File: src/rtl/raster_stream_gen_pkg.sv
// Shared widths and FSM encoding for the raster stream generator.
package raster_stream_gen_pkg;
  localparam int PIX_W   = 11;
  localparam int COORD_W = 8;

  typedef enum logic {
    IDLE = 1'b0,
    SCAN = 1'b1
  } state_t;
endpackage

File: src/rtl/raster_counter.sv
// Raster-order fetch address counters (X fastest) with first-of-frame,
// first-of-line and last-pixel flags decoded from the current address.
module raster_counter
  import raster_stream_gen_pkg::*;
#(
  parameter int WIDTH  = 160,
  parameter int HEIGHT = 120
) (
  input  logic               Clk,
  input  logic               nReset,
  input  logic               advance,
  output logic [COORD_W-1:0] x,
  output logic [COORD_W-1:0] y,
  output logic               first_frame,
  output logic               first_line,
  output logic               last_pix
);
  localparam logic [COORD_W-1:0] X_LAST = COORD_W'(WIDTH - 1);
  localparam logic [COORD_W-1:0] Y_LAST = COORD_W'(HEIGHT - 1);

  logic x_end;
  logic y_end;

  assign x_end = (x == X_LAST);
  assign y_end = (y == Y_LAST);

  // Wrapping to (0,0) after the last pixel leaves the counter ready for the next frame.
  always_ff @(posedge Clk or negedge nReset) begin
    if (!nReset) begin
      x <= '0;
      y <= '0;
    end else if (advance) begin
      if (x_end) begin
        x <= '0;
        y <= y_end ? '0 : y + COORD_W'(1);
      end else begin
        x <= x + COORD_W'(1);
      end
    end
  end

  assign first_frame = (x == '0) && (y == '0);
  assign first_line  = (x == '0) && (y != '0);
  assign last_pix    = x_end && y_end;
endmodule

File: src/rtl/raster_stream_gen.sv
// Raster pixel streamer: fetches a WIDTH x HEIGHT buffer in raster order and emits it 2 cycles later.
// Optional RASTER_TESTPAT_EN adds TestMode, replacing buffer data with {Y[2:0], X} and idling RdEn.
module raster_stream_gen
  import raster_stream_gen_pkg::*;
#(
  parameter int WIDTH  = 160,
  parameter int HEIGHT = 120
) (
  input  logic               Clk,
  input  logic               nReset,
  input  logic               Start,
  input  logic               Continuous,
`ifdef RASTER_TESTPAT_EN
  input  logic               TestMode,
`endif
  output logic               Busy,
  output logic               Done,
  output logic               RdEn,
  output logic [COORD_W-1:0] RdX,
  output logic [COORD_W-1:0] RdY,
  input  logic [PIX_W-1:0]   RdData,
  output logic [PIX_W-1:0]   Pixel,
  output logic               Frame,
  output logic               Line,
  output logic               PixValid
);
  state_t             state;
  state_t             state_nxt;
  logic               scan;
  logic [COORD_W-1:0] x;
  logic [COORD_W-1:0] y;
  logic               first_frame;
  logic               first_line;
  logic               last_pix;
  logic               v1;
  logic               f1;
  logic               l1;
  logic               d1;
  logic [PIX_W-1:0]   pix_src;

  raster_counter #(
    .WIDTH  (WIDTH),
    .HEIGHT (HEIGHT)
  ) u_counter (
    .Clk         (Clk),
    .nReset      (nReset),
    .advance     (scan),
    .x           (x),
    .y           (y),
    .first_frame (first_frame),
    .first_line  (first_line),
    .last_pix    (last_pix)
  );

  always_ff @(posedge Clk or negedge nReset) begin
    if (!nReset) state <= IDLE;
    else         state <= state_nxt;
  end

  // A new frame is only accepted once the previous one has fully drained.
  always_comb begin
    state_nxt = state;
    case (state)
      IDLE:    if (Start && !v1 && !PixValid) state_nxt = SCAN;
      SCAN:    if (last_pix && !Continuous)   state_nxt = IDLE;
      default: state_nxt = IDLE;
    endcase
  end

  assign scan = (state == SCAN);
  assign RdX  = x;
  assign RdY  = y;
  assign Busy = scan || v1 || PixValid;

`ifdef RASTER_TESTPAT_EN
  logic             m1;
  logic [PIX_W-1:0] tp1;

  always_ff @(posedge Clk or negedge nReset) begin
    if (!nReset) begin
      m1  <= 1'b0;
      tp1 <= '0;
    end else begin
      m1  <= scan && TestMode;
      tp1 <= {y[2:0], x};
    end
  end

  assign RdEn    = scan && !TestMode;
  assign pix_src = m1 ? tp1 : RdData;
`else
  assign RdEn    = scan;
  assign pix_src = RdData;
`endif

  // Stage 1 tracks the fetch in flight; stage 2 is the output register aligned with RdData.
  always_ff @(posedge Clk or negedge nReset) begin
    if (!nReset) begin
      v1       <= 1'b0;
      f1       <= 1'b0;
      l1       <= 1'b0;
      d1       <= 1'b0;
      PixValid <= 1'b0;
      Frame    <= 1'b0;
      Line     <= 1'b0;
      Done     <= 1'b0;
      Pixel    <= '0;
    end else begin
      v1       <= scan;
      f1       <= scan && first_frame;
      l1       <= scan && first_line;
      d1       <= scan && last_pix;
      PixValid <= v1;
      Frame    <= f1;
      Line     <= l1;
      Done     <= d1;
      Pixel    <= v1 ? pix_src : '0;
    end
  end
endmodule

File: config.mk
export PLATFORM = ihp-sg13g2
export DESIGN_NAME = raster_stream_gen
export DESIGN_NICKNAME = d
export VERILOG_FILES = /design/src/rtl/raster_stream_gen_pkg.sv /design/src/rtl/raster_counter.sv /design/src/rtl/raster_stream_gen.sv
export SDC_FILE = /design/constraint.sdc
export NUM_CORES = 1
export LEC_CHECK = 0
export CAP_MARGIN = 40
export CORE_ASPECT_RATIO = 0.7
export CORE_MARGIN = 20
export CORE_UTILIZATION = 45
export CTS_CLUSTER_DIAMETER = 120
export DETAILED_ROUTE_END_ITERATION = 8
export DONT_BUFFER_PORTS = 1
export GPL_TIMING_DRIVEN = 0
export REMOVE_ABC_BUFFERS = 1
export SYNTH_ARGS = -nofsm -noshare
export SYNTH_HDL_FRONTEND = slang
export SYNTH_SLANG_ARGS = --single-unit
File: constraint.sdc
create_clock -name Clk -period 1.2 [get_ports Clk]
set_input_delay 0 -clock Clk [delete_from_list [all_inputs] [get_ports Clk]]
set_output_delay 0 -clock Clk [all_outputs]
set_load 0.01 [all_outputs]
==> results of run 1 <==
## cell families (layout without fill, tap and decap cells)
group | after synthesis | count (layout) | share of synthesized area
flops | 36 | 36 | 0.681
compound gates | 12 | 12 | 0.0469
simple gates | 54 | 54 | 0.196
buf+inv | 9 | 46 | 0.0196
xor+xnor | 10 | 10 | 0.0561
## Yosys cell counts
cell      instances
xor2_1            3
a21oi_1           2
nor3_2            1
nand2_1           6
xnor2_1           7
and2_1           12
nor4_1            4
nand4_1           5
a22oi_1           1
nor2_1            3
inv_1             8
nor2b_1           4
buf_1             1
nor3_1            7
nand2b_1          2
and4_2            1
nand2_2           1
dfrbpq_1         36
o21ai_1           6
nor2_2            1
a21o_1            3
nand3_1           7
## flip-flops by register name, indices dropped and copies added (netlist names)
signal       cells
RdEn             1
Frame            1
u_counter.y      8
u_counter.x      8
l1               1
Line             1
d1               1
Pixel           11
PixValid         1
v1               1
f1               1
Done             1
## power by group
group	switching (mW)	total (mW)	internal, mW
clock	0.257	0.541	0.284
combinational	0.123	0.267	0.145
sequential	0.193	2.07	1.88
total	0.572	2.88	2.30
## through the flow
step	cell area (um2)	instances
finish	3050	158
global route	3050	158
CTS	2980	150
detailed placement	2600	123
global placement	2580	120
floorplan	2580	120
## worst max-delay path, cell delays in order, from the launching register on
cell	delay [ns]
dfrbpq_1	0.26
nand3_1	0.16
nor2_2	0.10
buf_4	0.13
nand4_1	0.16
o21ai_1	0.13
o21ai_1	0.05
## how the worst min path moves through the flow
stage | startpoint | endpoint
2_1_floorplan | RdData[9] | Pixel[9]$_DFF_PN0_
3_5_place_dp | RdData[9] | Pixel[9]$_DFF_PN0_
3_3_place_gp | RdData[9] | Pixel[9]$_DFF_PN0_
6_report | Continuous | RdEn$_DFF_PN0_
4_1_cts | Continuous | RdEn$_DFF_PN0_
5_1_grt | Continuous | RdEn$_DFF_PN0_
## area by class of cell
class                      count  area share
inverter                       8      0.0143
sequential                    36       0.581
timing repair buffer          25       0.100
clock buffer                   9      0.0428
multi-input combinational     76       0.255
clock inverter                 4     0.00713
## per-layer routing
layer / track usage / wire (um) / up-vias
Metal1: - / - / 513
Metal5: 0 / 0 / -
Metal4: 0 / 63 / 0
Metal2: 0.134 / 2620 / 428
Metal3: 0.0704 / 1940 / 16
## what timing repair did
action                                  CTS  global route
hold endpoints to repair                 48             0
endpoints found under the setup margin   11             6
resized for setup                         5             3
setup buffers                             1             3
pin swaps                                 1             3
hold buffers                             13             0
==> qor.csv, run 1 <==
stage,metric,value,unit
global_routing,grt_max_degree,37,
worst_setup_path,ff2ff_setup_slack,0.09,ns
sta,drv_fanout,0,
clock_tree,cts.sinks,36,
synthesis,synth_top_area_cell,dfrbpq_1,
worst_setup_path,crit_path_start_kind,register,
synthesis,synth.distinct_cells,22,
worst_setup_path,cp.arrival,1.21,ns
routing,finalWirelength,4620,um
power_and_ir_drop,total_power,2.88,mW
synthesis,yosysWarnings,1,
sta,setup_ws,0.0903,ns
place,preCtsSetupSlack,-0.209,ns
worst_setup_path,r2r_end,u_counter.y[6]$_DFFE_PN0P_,
global_routing,gr-total-overflow,0,
global_routing,grt_pass1_wl,6900,um
floorplanning,die_w,131,um
synthesis,ys_seq_elements,36,
sta,slew_headroom,0.912,
floorplanning,coreArea,0.00546,mm2
layout,area_growth,17.9,%
routing,routedWlPerCell,29.3,um
floorplanning,pin_count,48,
routing,drtIter0Drc,42,
layout,utilization,0.560,
worst_setup_path,r2r_cells,6,
hold_path,hold_path_class,primary input to register,
clock_tree,cts_root_buffer,buf_4,
clock_tree,htree_levels,3,
synthesis,syn_avg_cell_area,21.4,um2
global_routing,grt_pass1_vias,943,
sta,finalSetupViolations,0,
routing,dr.pass1.iters,4,
sta,fin_tns_setup,0,ns
routing,drc,0,
power_and_ir_drop,ir_drop,8.77,mV
worst_setup_path,worstReg2RegStart,u_counter.x[3]$_DFFE_PN0P_,
worst_setup_path,cp_max_fo,8,
sta,rsz0062_at_grt,no,
worst_setup_path,cp_data_required_time,1.30,ns
layout,diodes,0,
flow_run,maxCapViolCount,0,
synthesis,yosysTopAreaCellShare,0.681,
layout,drive_gt1_frac,0.127,
routing,via_per_inst,6.06,
run_status,status,finished clean,
synthesis,ys_top_cells_by_area,"dfrbpq_1 68%, and2_1 4.2%, xnor2_1 3.9%, nand3_1 2.5%, nor3_1 2.5%",
sta,worst_slew_pin_slew,0.220,ns
floorplanning,row_count,16,
layout,regArea,0.00177,mm2
worst_setup_path,setup.worst_path.start,u_counter.x[3]$_DFFE_PN0P_,
worst_setup_path,path_class,register to register,
power_and_ir_drop,leakagePower,167,nW
floorplanning,die_h,103,um
sta,finalCriticalPeriod,1.11,ns
clock_tree,path_clk_slew,0.04,ns
worst_setup_path,endpoint_kind,register,
place,place_congestion,0.536,
power_and_ir_drop,p_per_area,942,mW/mm2
floorplanning,dieArea,0.0135,mm2
hold_path,worst_hold_path.num_cells,4,
sta,maxClockFrequency,901,MHz
sta,whs,0.0121,ns
routing,via_count,957,
global_routing,antenna_found_initial,0,
layout,num-nets-final,171,
routing,ant_nets,0,
layout,nFillCells,302,
sta,hold_viol,0,
worst_setup_path,cp-endpoint,u_counter.y[6]$_DFFE_PN0P_,
sta,maxSlewViolCount,0,
place,port_buffers,0,
place,dp_hpwl,3280,um
clock_tree,cts_buffers,9,
synthesis,synthCells,121,
sta,fin_skew,0.00233,ns
clock_tree,cts_tree,done,
layout,final_cell_mix,"31 x dfrbpq_1, 13 x dlygate4sd3_1, 12 x and2_1, 12 x inv_1, 11 x buf_1",
floorplanning,initial_core_util,0.474,
clock_tree,clk_latency,0.21,ns
sta,fin_crit_sh,0.925,
layout,multi_input_area,778,um2
synthesis,syn-cell-area,0.00259,mm2
global_routing,track_usage,0.0489,
layout,final_common_cell,dfrbpq_1,
synthesis,yosysSeqAreaShare,0.681,
clock_tree,clock_path_buffers,2,
floorplanning,well_tap_count,0,
Power figures use the tool's default switching activity.
==> run 2: changes to the inputs <==
--- a/config.mk
+++ b/config.mk
@@ -6,13 +6,13 @@
 export NUM_CORES = 1
 export LEC_CHECK = 0
 export CAP_MARGIN = 40
-export CORE_ASPECT_RATIO = 0.7
 export CORE_MARGIN = 20
-export CORE_UTILIZATION = 45
+export CORE_UTILIZATION = 55
 export CTS_CLUSTER_DIAMETER = 120
 export DETAILED_ROUTE_END_ITERATION = 8
 export DONT_BUFFER_PORTS = 1
 export GPL_TIMING_DRIVEN = 0
+export PLACE_DENSITY = 0.75
 export REMOVE_ABC_BUFFERS = 1
 export SYNTH_ARGS = -nofsm -noshare
 export SYNTH_HDL_FRONTEND = slang
==> run 2 against run 1 <==
  * Critical path depth shrank 1
  * Clock-buffer cell count is the same
  * Non-clock buffer count is the same
  * Design area shrank 1.2%
  * Setup slack lost 0.0082 ns
  * Global-route usage grew 0.47 points
  * Die area shrank 13%
  * Via count grew 4.5%
  * Hold slack gained 0.19 ns
  * Critical path type unchanged
  * Maximum frequency shrank 0.74%
  * Core utilization grew 13 points
  * First-iteration DRC count grew 29%
==> qor.csv, run 2 (same netlist as run 1, synthesis figures left out) <==
stage,metric,value,unit,change
routing,routedWlPerCell,29.0,um,-0.84%
power_and_ir_drop,combPwrFrac,0.099,,+0.006
layout,instances_no_fill,158,,unchanged
power_and_ir_drop,p_sw_frac,0.208,,+0.00925
sta,drv_fanout,0,,unchanged
power_and_ir_drop,p_per_area,912,mW/mm2,-3.2%
global_routing,antenna_found_initial,0,,unchanged
floorplanning,row_count,17,,+1
worst_setup_path,path_class,register to register,,
sta,fin_skew,0.00659,ns,+0.00426 ns
clock_tree,cts_root_buffer,buf_2,,
routing,drc,0,,unchanged
clock_tree,htree_levels,3,,unchanged
sta,fin_tns_setup,0,ns,unchanged
worst_setup_path,endpoint_kind,register,,
global_routing,track_usage,0.0536,,+0.00468
layout,num-nets-final,171,,unchanged
global_routing,gr-total-overflow,0,,unchanged
power_and_ir_drop,p_int,2.18,mW,-5.4%
floorplanning,die_w,109,um,-17%
routing,via_per_inst,6.33,,+4.5%
routing,via_count,1000,,+4.5%
floorplanning,pin_count,48,,unchanged
worst_setup_path,cp-endpoint,u_counter.y[6]$_DFFE_PN0P_,,
layout,final_common_cell,dfrbpq_1,,
clock_tree,clock_path_buffers,2,,unchanged
layout,reg_top3,"Pixel: 11 flops, u_counter.x: 8 flops, u_counter.y: 8 flops",,
place,port_buffers,0,,unchanged
global_routing,grt_pass1_vias,942,,-0.11%
clock_tree,cts_tree,done,,
power_and_ir_drop,leakagePower,107,nW,-36%
power_and_ir_drop,total_power,2.75,mW,-4.3%
sta,slew_headroom,0.915,,+0.00317
layout,largest-register,Pixel,,
routing,drtIter0Drc,54,,+29%
routing,dr.pass1.iters,4,,unchanged
layout,largest_reg_flops,11,,unchanged
sta,hold_viol,0,,unchanged
worst_setup_path,setup.worst_path.start,u_counter.x[7]$_DFFE_PN0P_,,
power_and_ir_drop,p_clk_frac,0.151,,-0.037
layout,drive_gt1_frac,0.139,,+0.0127
clock_tree,cts.sinks,36,,unchanged
sta,maxClockFrequency,894,MHz,-0.74%
floorplanning,well_tap_count,0,,unchanged
layout,diodes,0,,unchanged
worst_setup_path,crit_path_start_kind,register,,
layout,final_cell_mix,"29 x dfrbpq_1, 14 x dlygate4sd3_1, 12 x and2_1, 12 x inv_1, 10 x buf_1",,
worst_setup_path,worstReg2RegStart,u_counter.x[7]$_DFFE_PN0P_,,
layout,nFillCells,183,,-39%
hold_path,hold_path_class,register to register,,
routing,ant_nets,0,,unchanged
sta,finalSetupViolations,0,,unchanged
worst_setup_path,cp.arrival,1.24,ns,+0.03 ns
worst_setup_path,cp_max_fo,8,,unchanged
worst_setup_path,r2r_cells,5,,-1
worst_setup_path,ff2ff_setup_slack,0.08,ns,about the same
floorplanning,dieArea,0.0118,mm2,-13%
sta,rsz0062_at_grt,no,,
sta,maxSlewViolCount,0,,unchanged
global_routing,grt_pass1_wl,6650,um,-3.6%
run_status,status,finished clean,,
place,placed_cells,123,,unchanged
sta,fin_crit_sh,0.932,,+0.00686
floorplanning,coreArea,0.00438,mm2,-20%
power_and_ir_drop,pwr-share-seq,0.750,,+0.031
worst_setup_path,cp_data_required_time,1.32,ns,+0.02 ns
sta,finalCriticalPeriod,1.12,ns,+0.00823 ns
floorplanning,die_h,109,um,+5.0%
place,place_congestion,0.583,,+8.9%
sta,worst_slew_pin_slew,0.212,ns,-0.00795 ns
place,dp_hpwl,3090,um,-5.7%
clock_tree,cts_buffers,9,,unchanged
layout,area_growth,16.5,%,
global_routing,grt_max_degree,37,,unchanged
power_and_ir_drop,ir_drop,4.62,mV,-47%
flow_run,maxCapViolCount,0,,unchanged
clock_tree,clk_latency,0.23,ns,+0.02 ns
routing,finalWirelength,4580,um,-0.84%
power_and_ir_drop,switchingPower,0.573,mW,+0.13%
worst_setup_path,r2r_end,u_counter.y[6]$_DFFE_PN0P_,,
layout,multi_input_area,778,um2,unchanged
layout,finalInstanceArea,0.00302,mm2,-1.2%
layout,regArea,0.00178,mm2,+0.20%
place,dpl_cell_area,0.00260,mm2,unchanged
clock_tree,path_clk_slew,0.06,ns,+0.02 ns
floorplanning,initial_core_util,0.591,,+0.117
-- run 2: changes by cell type in the layout (fill, tap and decap cells not counted) --
cell | previous run | this run
dfrbpq_1 | 31 | 29
dfrbpq_2 | 5 | 7
dlygate4sd3_1 | 13 | 14
buf_1 | 11 | 10
buf_4 | 10 | 1
buf_2 | 0 | 9
-- run 2: worst max-delay path, stage by stage (launching register included) --
cell	delay (ns)
dfrbpq_2	0.25
nor2b_2	0.16
and4_2	0.25
nand4_1	0.17
o21ai_1	0.12
o21ai_1	0.05
-- run 2: repair_timing --
item                                   CTS  global route
pin swaps                                1             1
gates resized for setup                  3             7
endpoints found under the hold margin   48             0
setup buffers                            1             1
hold buffers                            14             0
setup endpoints to repair               11             6
-- run 2: per-stage QoR --
step / hold slack, ns / util / setup WS [ns]
2_1_floorplan: 0.0865 / - / 0.142
3_3_place_gp: 0.0882 / 0.589 / -0.0169
3_5_place_dp: 0.0922 / 0.594 / -0.127
4_1_cts: 0.203 / 0.673 / 0.00549
5_1_grt: 0.198 / 0.689 / 0.00626
6_report: 0.201 / 0.689 / 0.0821
-- run 2: power groups by stage --
stage               combinational (mW)  clock [mW]  sequential [mW]
finish                           0.274       0.415             2.06
global route                     0.304       0.476             2.09
CTS                              0.259       0.426             2.06
detailed placement               0.210           0             2.08
global placement                 0.186           0             2.08
floorplan                        0.167           0             2.03
-- run 2: how the worst min path moves through the flow --
stage                 startpoint                 end  slack (ns)  cells after the start
floorplan              RdData[9]  Pixel[9]$_DFF_PN0_        0.09                      1
global placement       RdData[9]  Pixel[9]$_DFF_PN0_        0.09                      1
detailed placement     RdData[9]  Pixel[9]$_DFF_PN0_        0.09                      1
CTS                 l1$_DFF_PN0_      Line$_DFF_PN0_        0.20                      0
global route           RdData[2]  Pixel[2]$_DFF_PN0_        0.20                      2
finish              l1$_DFF_PN0_      Line$_DFF_PN0_        0.20                      0
-- run 2: layer usage --
layer	up-vias	share of wire	wire length, um	global-route usage
Metal1	513	-	-	-
Metal2	477	0.53	2420	0.136
Metal4	0	0.0070	32	0
Metal3	10	0.47	2130	0.0848
Metal5	-	0	0	0
-- run 2: final cells by class --
class                           count  share of cell area
Sequential cell                    36               0.589
Multi-Input combinational cell     76               0.258
Inverter                            8              0.0144
Timing Repair Buffer               25               0.105
Clock buffer                        9              0.0271
Clock inverter                      4             0.00722
==> run 3: changes to the inputs <==
--- a/config.mk
+++ b/config.mk
@@ -12,7 +12,7 @@
 export DETAILED_ROUTE_END_ITERATION = 8
 export DONT_BUFFER_PORTS = 1
 export GPL_TIMING_DRIVEN = 0
-export PLACE_DENSITY = 0.75
+export PLACE_DENSITY = 0.83
 export REMOVE_ABC_BUFFERS = 1
 export SYNTH_ARGS = -nofsm -noshare
 export SYNTH_HDL_FRONTEND = slang
==> run 3 against run 2 <==
  * Cell count down 0.63%
  * Total power is 0.46% lower
  * Hold slack worse by 0.0030 ns
==> qor.csv, run 3 (same netlist as run 1, synthesis figures left out) <==
stage,metric,value,unit,change
worst_setup_path,ff2ff_setup_slack,0.07,ns,about the same
worst_setup_path,worstReg2RegStart,u_counter.x[0]$_DFFE_PN0P_,,
routing,wl_metal4,52,um,+63%
floorplanning,pin_count,48,,unchanged
floorplanning,coreArea,0.00438,mm2,unchanged
floorplanning,row_count,17,,unchanged
routing,via_per_inst,6.11,,-3.5%
hold_path,worst_hold_path.num_cells,0,,unchanged
clock_tree,cts.sinks,36,,unchanged
run_status,status,finished clean,,
layout,drive_gt1_frac,0.140,,+0.000887
clock_tree,cts_root_buffer,buf_2,,
global_routing,antenna_found_initial,0,,unchanged
routing,routedWlPerCell,28.8,um,-0.57%
routing,finalWirelength,4530,um,-1.2%
floorplanning,die_w,109,um,unchanged
sta,worst_slew_pin_slew,0.215,ns,+0.00225 ns
worst_setup_path,cp_data_required_time,1.29,ns,-0.03 ns
sta,whs,0.198,ns,-0.00296 ns
sta,rsz0062_at_grt,no,,
routing,wl_metal2,2420,um,+0.25%
worst_setup_path,cp.arrival,1.23,ns,about the same
place,preCtsSetupSlack,-0.122,ns,+0.00533 ns
worst_setup_path,crit_path_start_kind,register,,
clock_tree,htree_levels,3,,unchanged
place,placed_cells,123,,unchanged
routing,via_count,959,,-4.1%
hold_path,min_from,d1$_DFF_PN0_,,
worst_setup_path,r2r_end,u_counter.y[7]$_DFFE_PN0P_,,
power_and_ir_drop,p_sw_frac,0.205,,-0.00297
layout,largest-register,Pixel,,
worst_setup_path,cp_max_fo,8,,unchanged
power_and_ir_drop,combPwrFrac,0.099,,about the same
worst_setup_path,cpMaxStageDelayCell,dfrbpq_2,,
layout,area_growth,16.0,%,
layout,nFillCells,188,,+2.7%
global_routing,gr-total-overflow,0,,unchanged
floorplanning,die_h,109,um,unchanged
clock_tree,cts_buffers,9,,unchanged
worst_setup_path,endpoint_kind,register,,
power_and_ir_drop,leakagePower,107,nW,+0.10%
place,port_buffers,0,,unchanged
sta,fin_crit_sh,0.943,,+0.0116
place,dp_hpwl,3180,um,+2.9%
layout,reg_top3,"Pixel: 11 flops, u_counter.x: 8 flops, u_counter.y: 8 flops",,
routing,drtIter0Drc,62,,+15%
clock_tree,cts_tree,done,,
global_routing,grt_pass1_vias,913,,-3.1%
sta,slew_headroom,0.914,,about the same
hold_path,hold_path_class,register to register,,
sta,maxSlewViolCount,0,,unchanged
sta,finalCriticalPeriod,1.13,ns,+0.0139 ns
sta,hold_viol,0,,unchanged
sta,setup_ws,0.0682,ns,-0.0139 ns
layout,num-nets-final,170,,-0.58%
layout,utilization,0.686,,-0.00290
clock_tree,clk_latency,0.23,ns,about the same
power_and_ir_drop,total_power,2.74,mW,-0.46%
routing,drc,0,,unchanged
sta,drv_fanout,0,,unchanged
worst_setup_path,slowest_delay,0.25,ns,about the same
floorplanning,dieArea,0.0118,mm2,unchanged
floorplanning,initial_core_util,0.591,,unchanged
flow_run,maxCapViolCount,0,,unchanged
routing,wl_metal3,2050,um,-3.8%
place,place_congestion,0.558,,-4.3%
routing,dr.pass1.iters,4,,unchanged
global_routing,track_usage,0.0536,,unchanged
worst_setup_path,r2r_cells,6,,+1
hold_path,hold-path-endpoint,Done$_DFF_PN0_,,
worst_setup_path,setup.worst_path.start,u_counter.x[0]$_DFFE_PN0P_,,
global_routing,grt_pass1_wl,6790,um,+2.1%
power_and_ir_drop,switchingPower,0.562,mW,-1.9%
worst_setup_path,path_class,register to register,,
sta,finalSetupViolations,0,,unchanged
layout,instances_no_fill,157,,-0.63%
routing,ant_nets,0,,unchanged
sta,maxClockFrequency,884,MHz,-1.2%
power_and_ir_drop,pwr-share-seq,0.755,,+0.005
layout,final_common_cell,dfrbpq_1,,
layout,final_cell_mix,"29 x dfrbpq_1, 14 x dlygate4sd3_1, 12 x and2_1, 12 x inv_1, 10 x buf_2",,
power_and_ir_drop,p_per_area,912,mW/mm2,about the same
power_and_ir_drop,p_int,2.18,mW,about the same
sta,fin_skew,0.00678,ns,+0.000190 ns
power_and_ir_drop,ir_drop,9.41,mV,+100%
clock_tree,clock_path_buffers,2,,unchanged
layout,diodes,0,,unchanged
floorplanning,well_tap_count,0,,unchanged
layout,largest_reg_flops,11,,unchanged
clock_tree,path_clk_slew,0.05,ns,about the same
worst_setup_path,path_cells,nand3_1 -> nor2_2 -> buf_2 -> nand2_2 -> nor3_2 -> xor2_1,,
power_and_ir_drop,p_clk_frac,0.147,,-0.004
global_routing,grt_max_degree,37,,unchanged
-- run 3: how the worst max path moves through the flow --
| stage | cells past startpoint | slack (ns) | endpoint |
|---|---|---|---|
| floorplan | 5 | 0.14 | u_counter.y[6]$_DFFE_PN0P_ |
| global placement | 5 | -0.01 | u_counter.y[6]$_DFFE_PN0P_ |
| detailed placement | 6 | -0.12 | u_counter.y[7]$_DFFE_PN0P_ |
| CTS | 5 | 0.003 | u_counter.y[7]$_DFFE_PN0P_ |
| global route | 6 | 0.004 | u_counter.y[6]$_DFFE_PN0P_ |
| finish | 6 | 0.07 | u_counter.y[7]$_DFFE_PN0P_ |
-- run 3: layer usage --
layer,vias to the layer above,global-route usage,part of all wire
Metal1,509,-,-
Metal2,440,0.142,0.54
Metal3,10,0.0803,0.45
Metal4,0,0,0.011
Metal5,-,0,0
-- run 3: final cells by class --
| class | instances | area [um2] | area share |
|---|---|---|---|
| timing repair buffer | 24 | 303 | 0.101 |
| clock buffer | 9 | 81.6 | 0.0272 |
| multi-input combinational | 76 | 778 | 0.259 |
| clock inverter | 4 | 21.8 | 0.00725 |
| sequential | 36 | 1780 | 0.591 |
| inverter | 8 | 43.5 | 0.0145 |
-- run 3: worst max-delay path: cells and delay by family, from the launching register on --
| kind | cells | cell delay (ns) |
|---|---|---|
| XOR/XNOR | 1 | 0.13 |
| buffers and inverters | 1 | 0.16 |
| flip-flops | 1 | 0.25 |
| AND/OR/NAND/NOR | 4 | 0.46 |
-- run 3: power by group through the flow --
stage	logic, mW	registers, mW	clock network [mW]
2_1_floorplan	0.167	2.03	0
3_3_place_gp	0.185	2.08	0
3_5_place_dp	0.209	2.08	0
4_1_cts	0.259	2.06	0.416
5_1_grt	0.299	2.09	0.460
6_report	0.270	2.07	0.402
-- run 3: per-stage QoR --
step,TNS [ns],cell area (um2)
after floorplan,0,2580
after CTS,0,2950
after global placement,-0.0125,2580
final,0,3000
after detailed placement,-0.511,2600
after global routing,0,3000
-- run 3: timing repair --
action | 4_1_cts | 5_1_grt
pin swaps | 1 | 0
hold buffers | 14 | 0
setup endpoints to repair | 10 | 4
hold endpoints to repair | 48 | 0
setup buffers | 1 | 0
resized for setup | 4 | 5
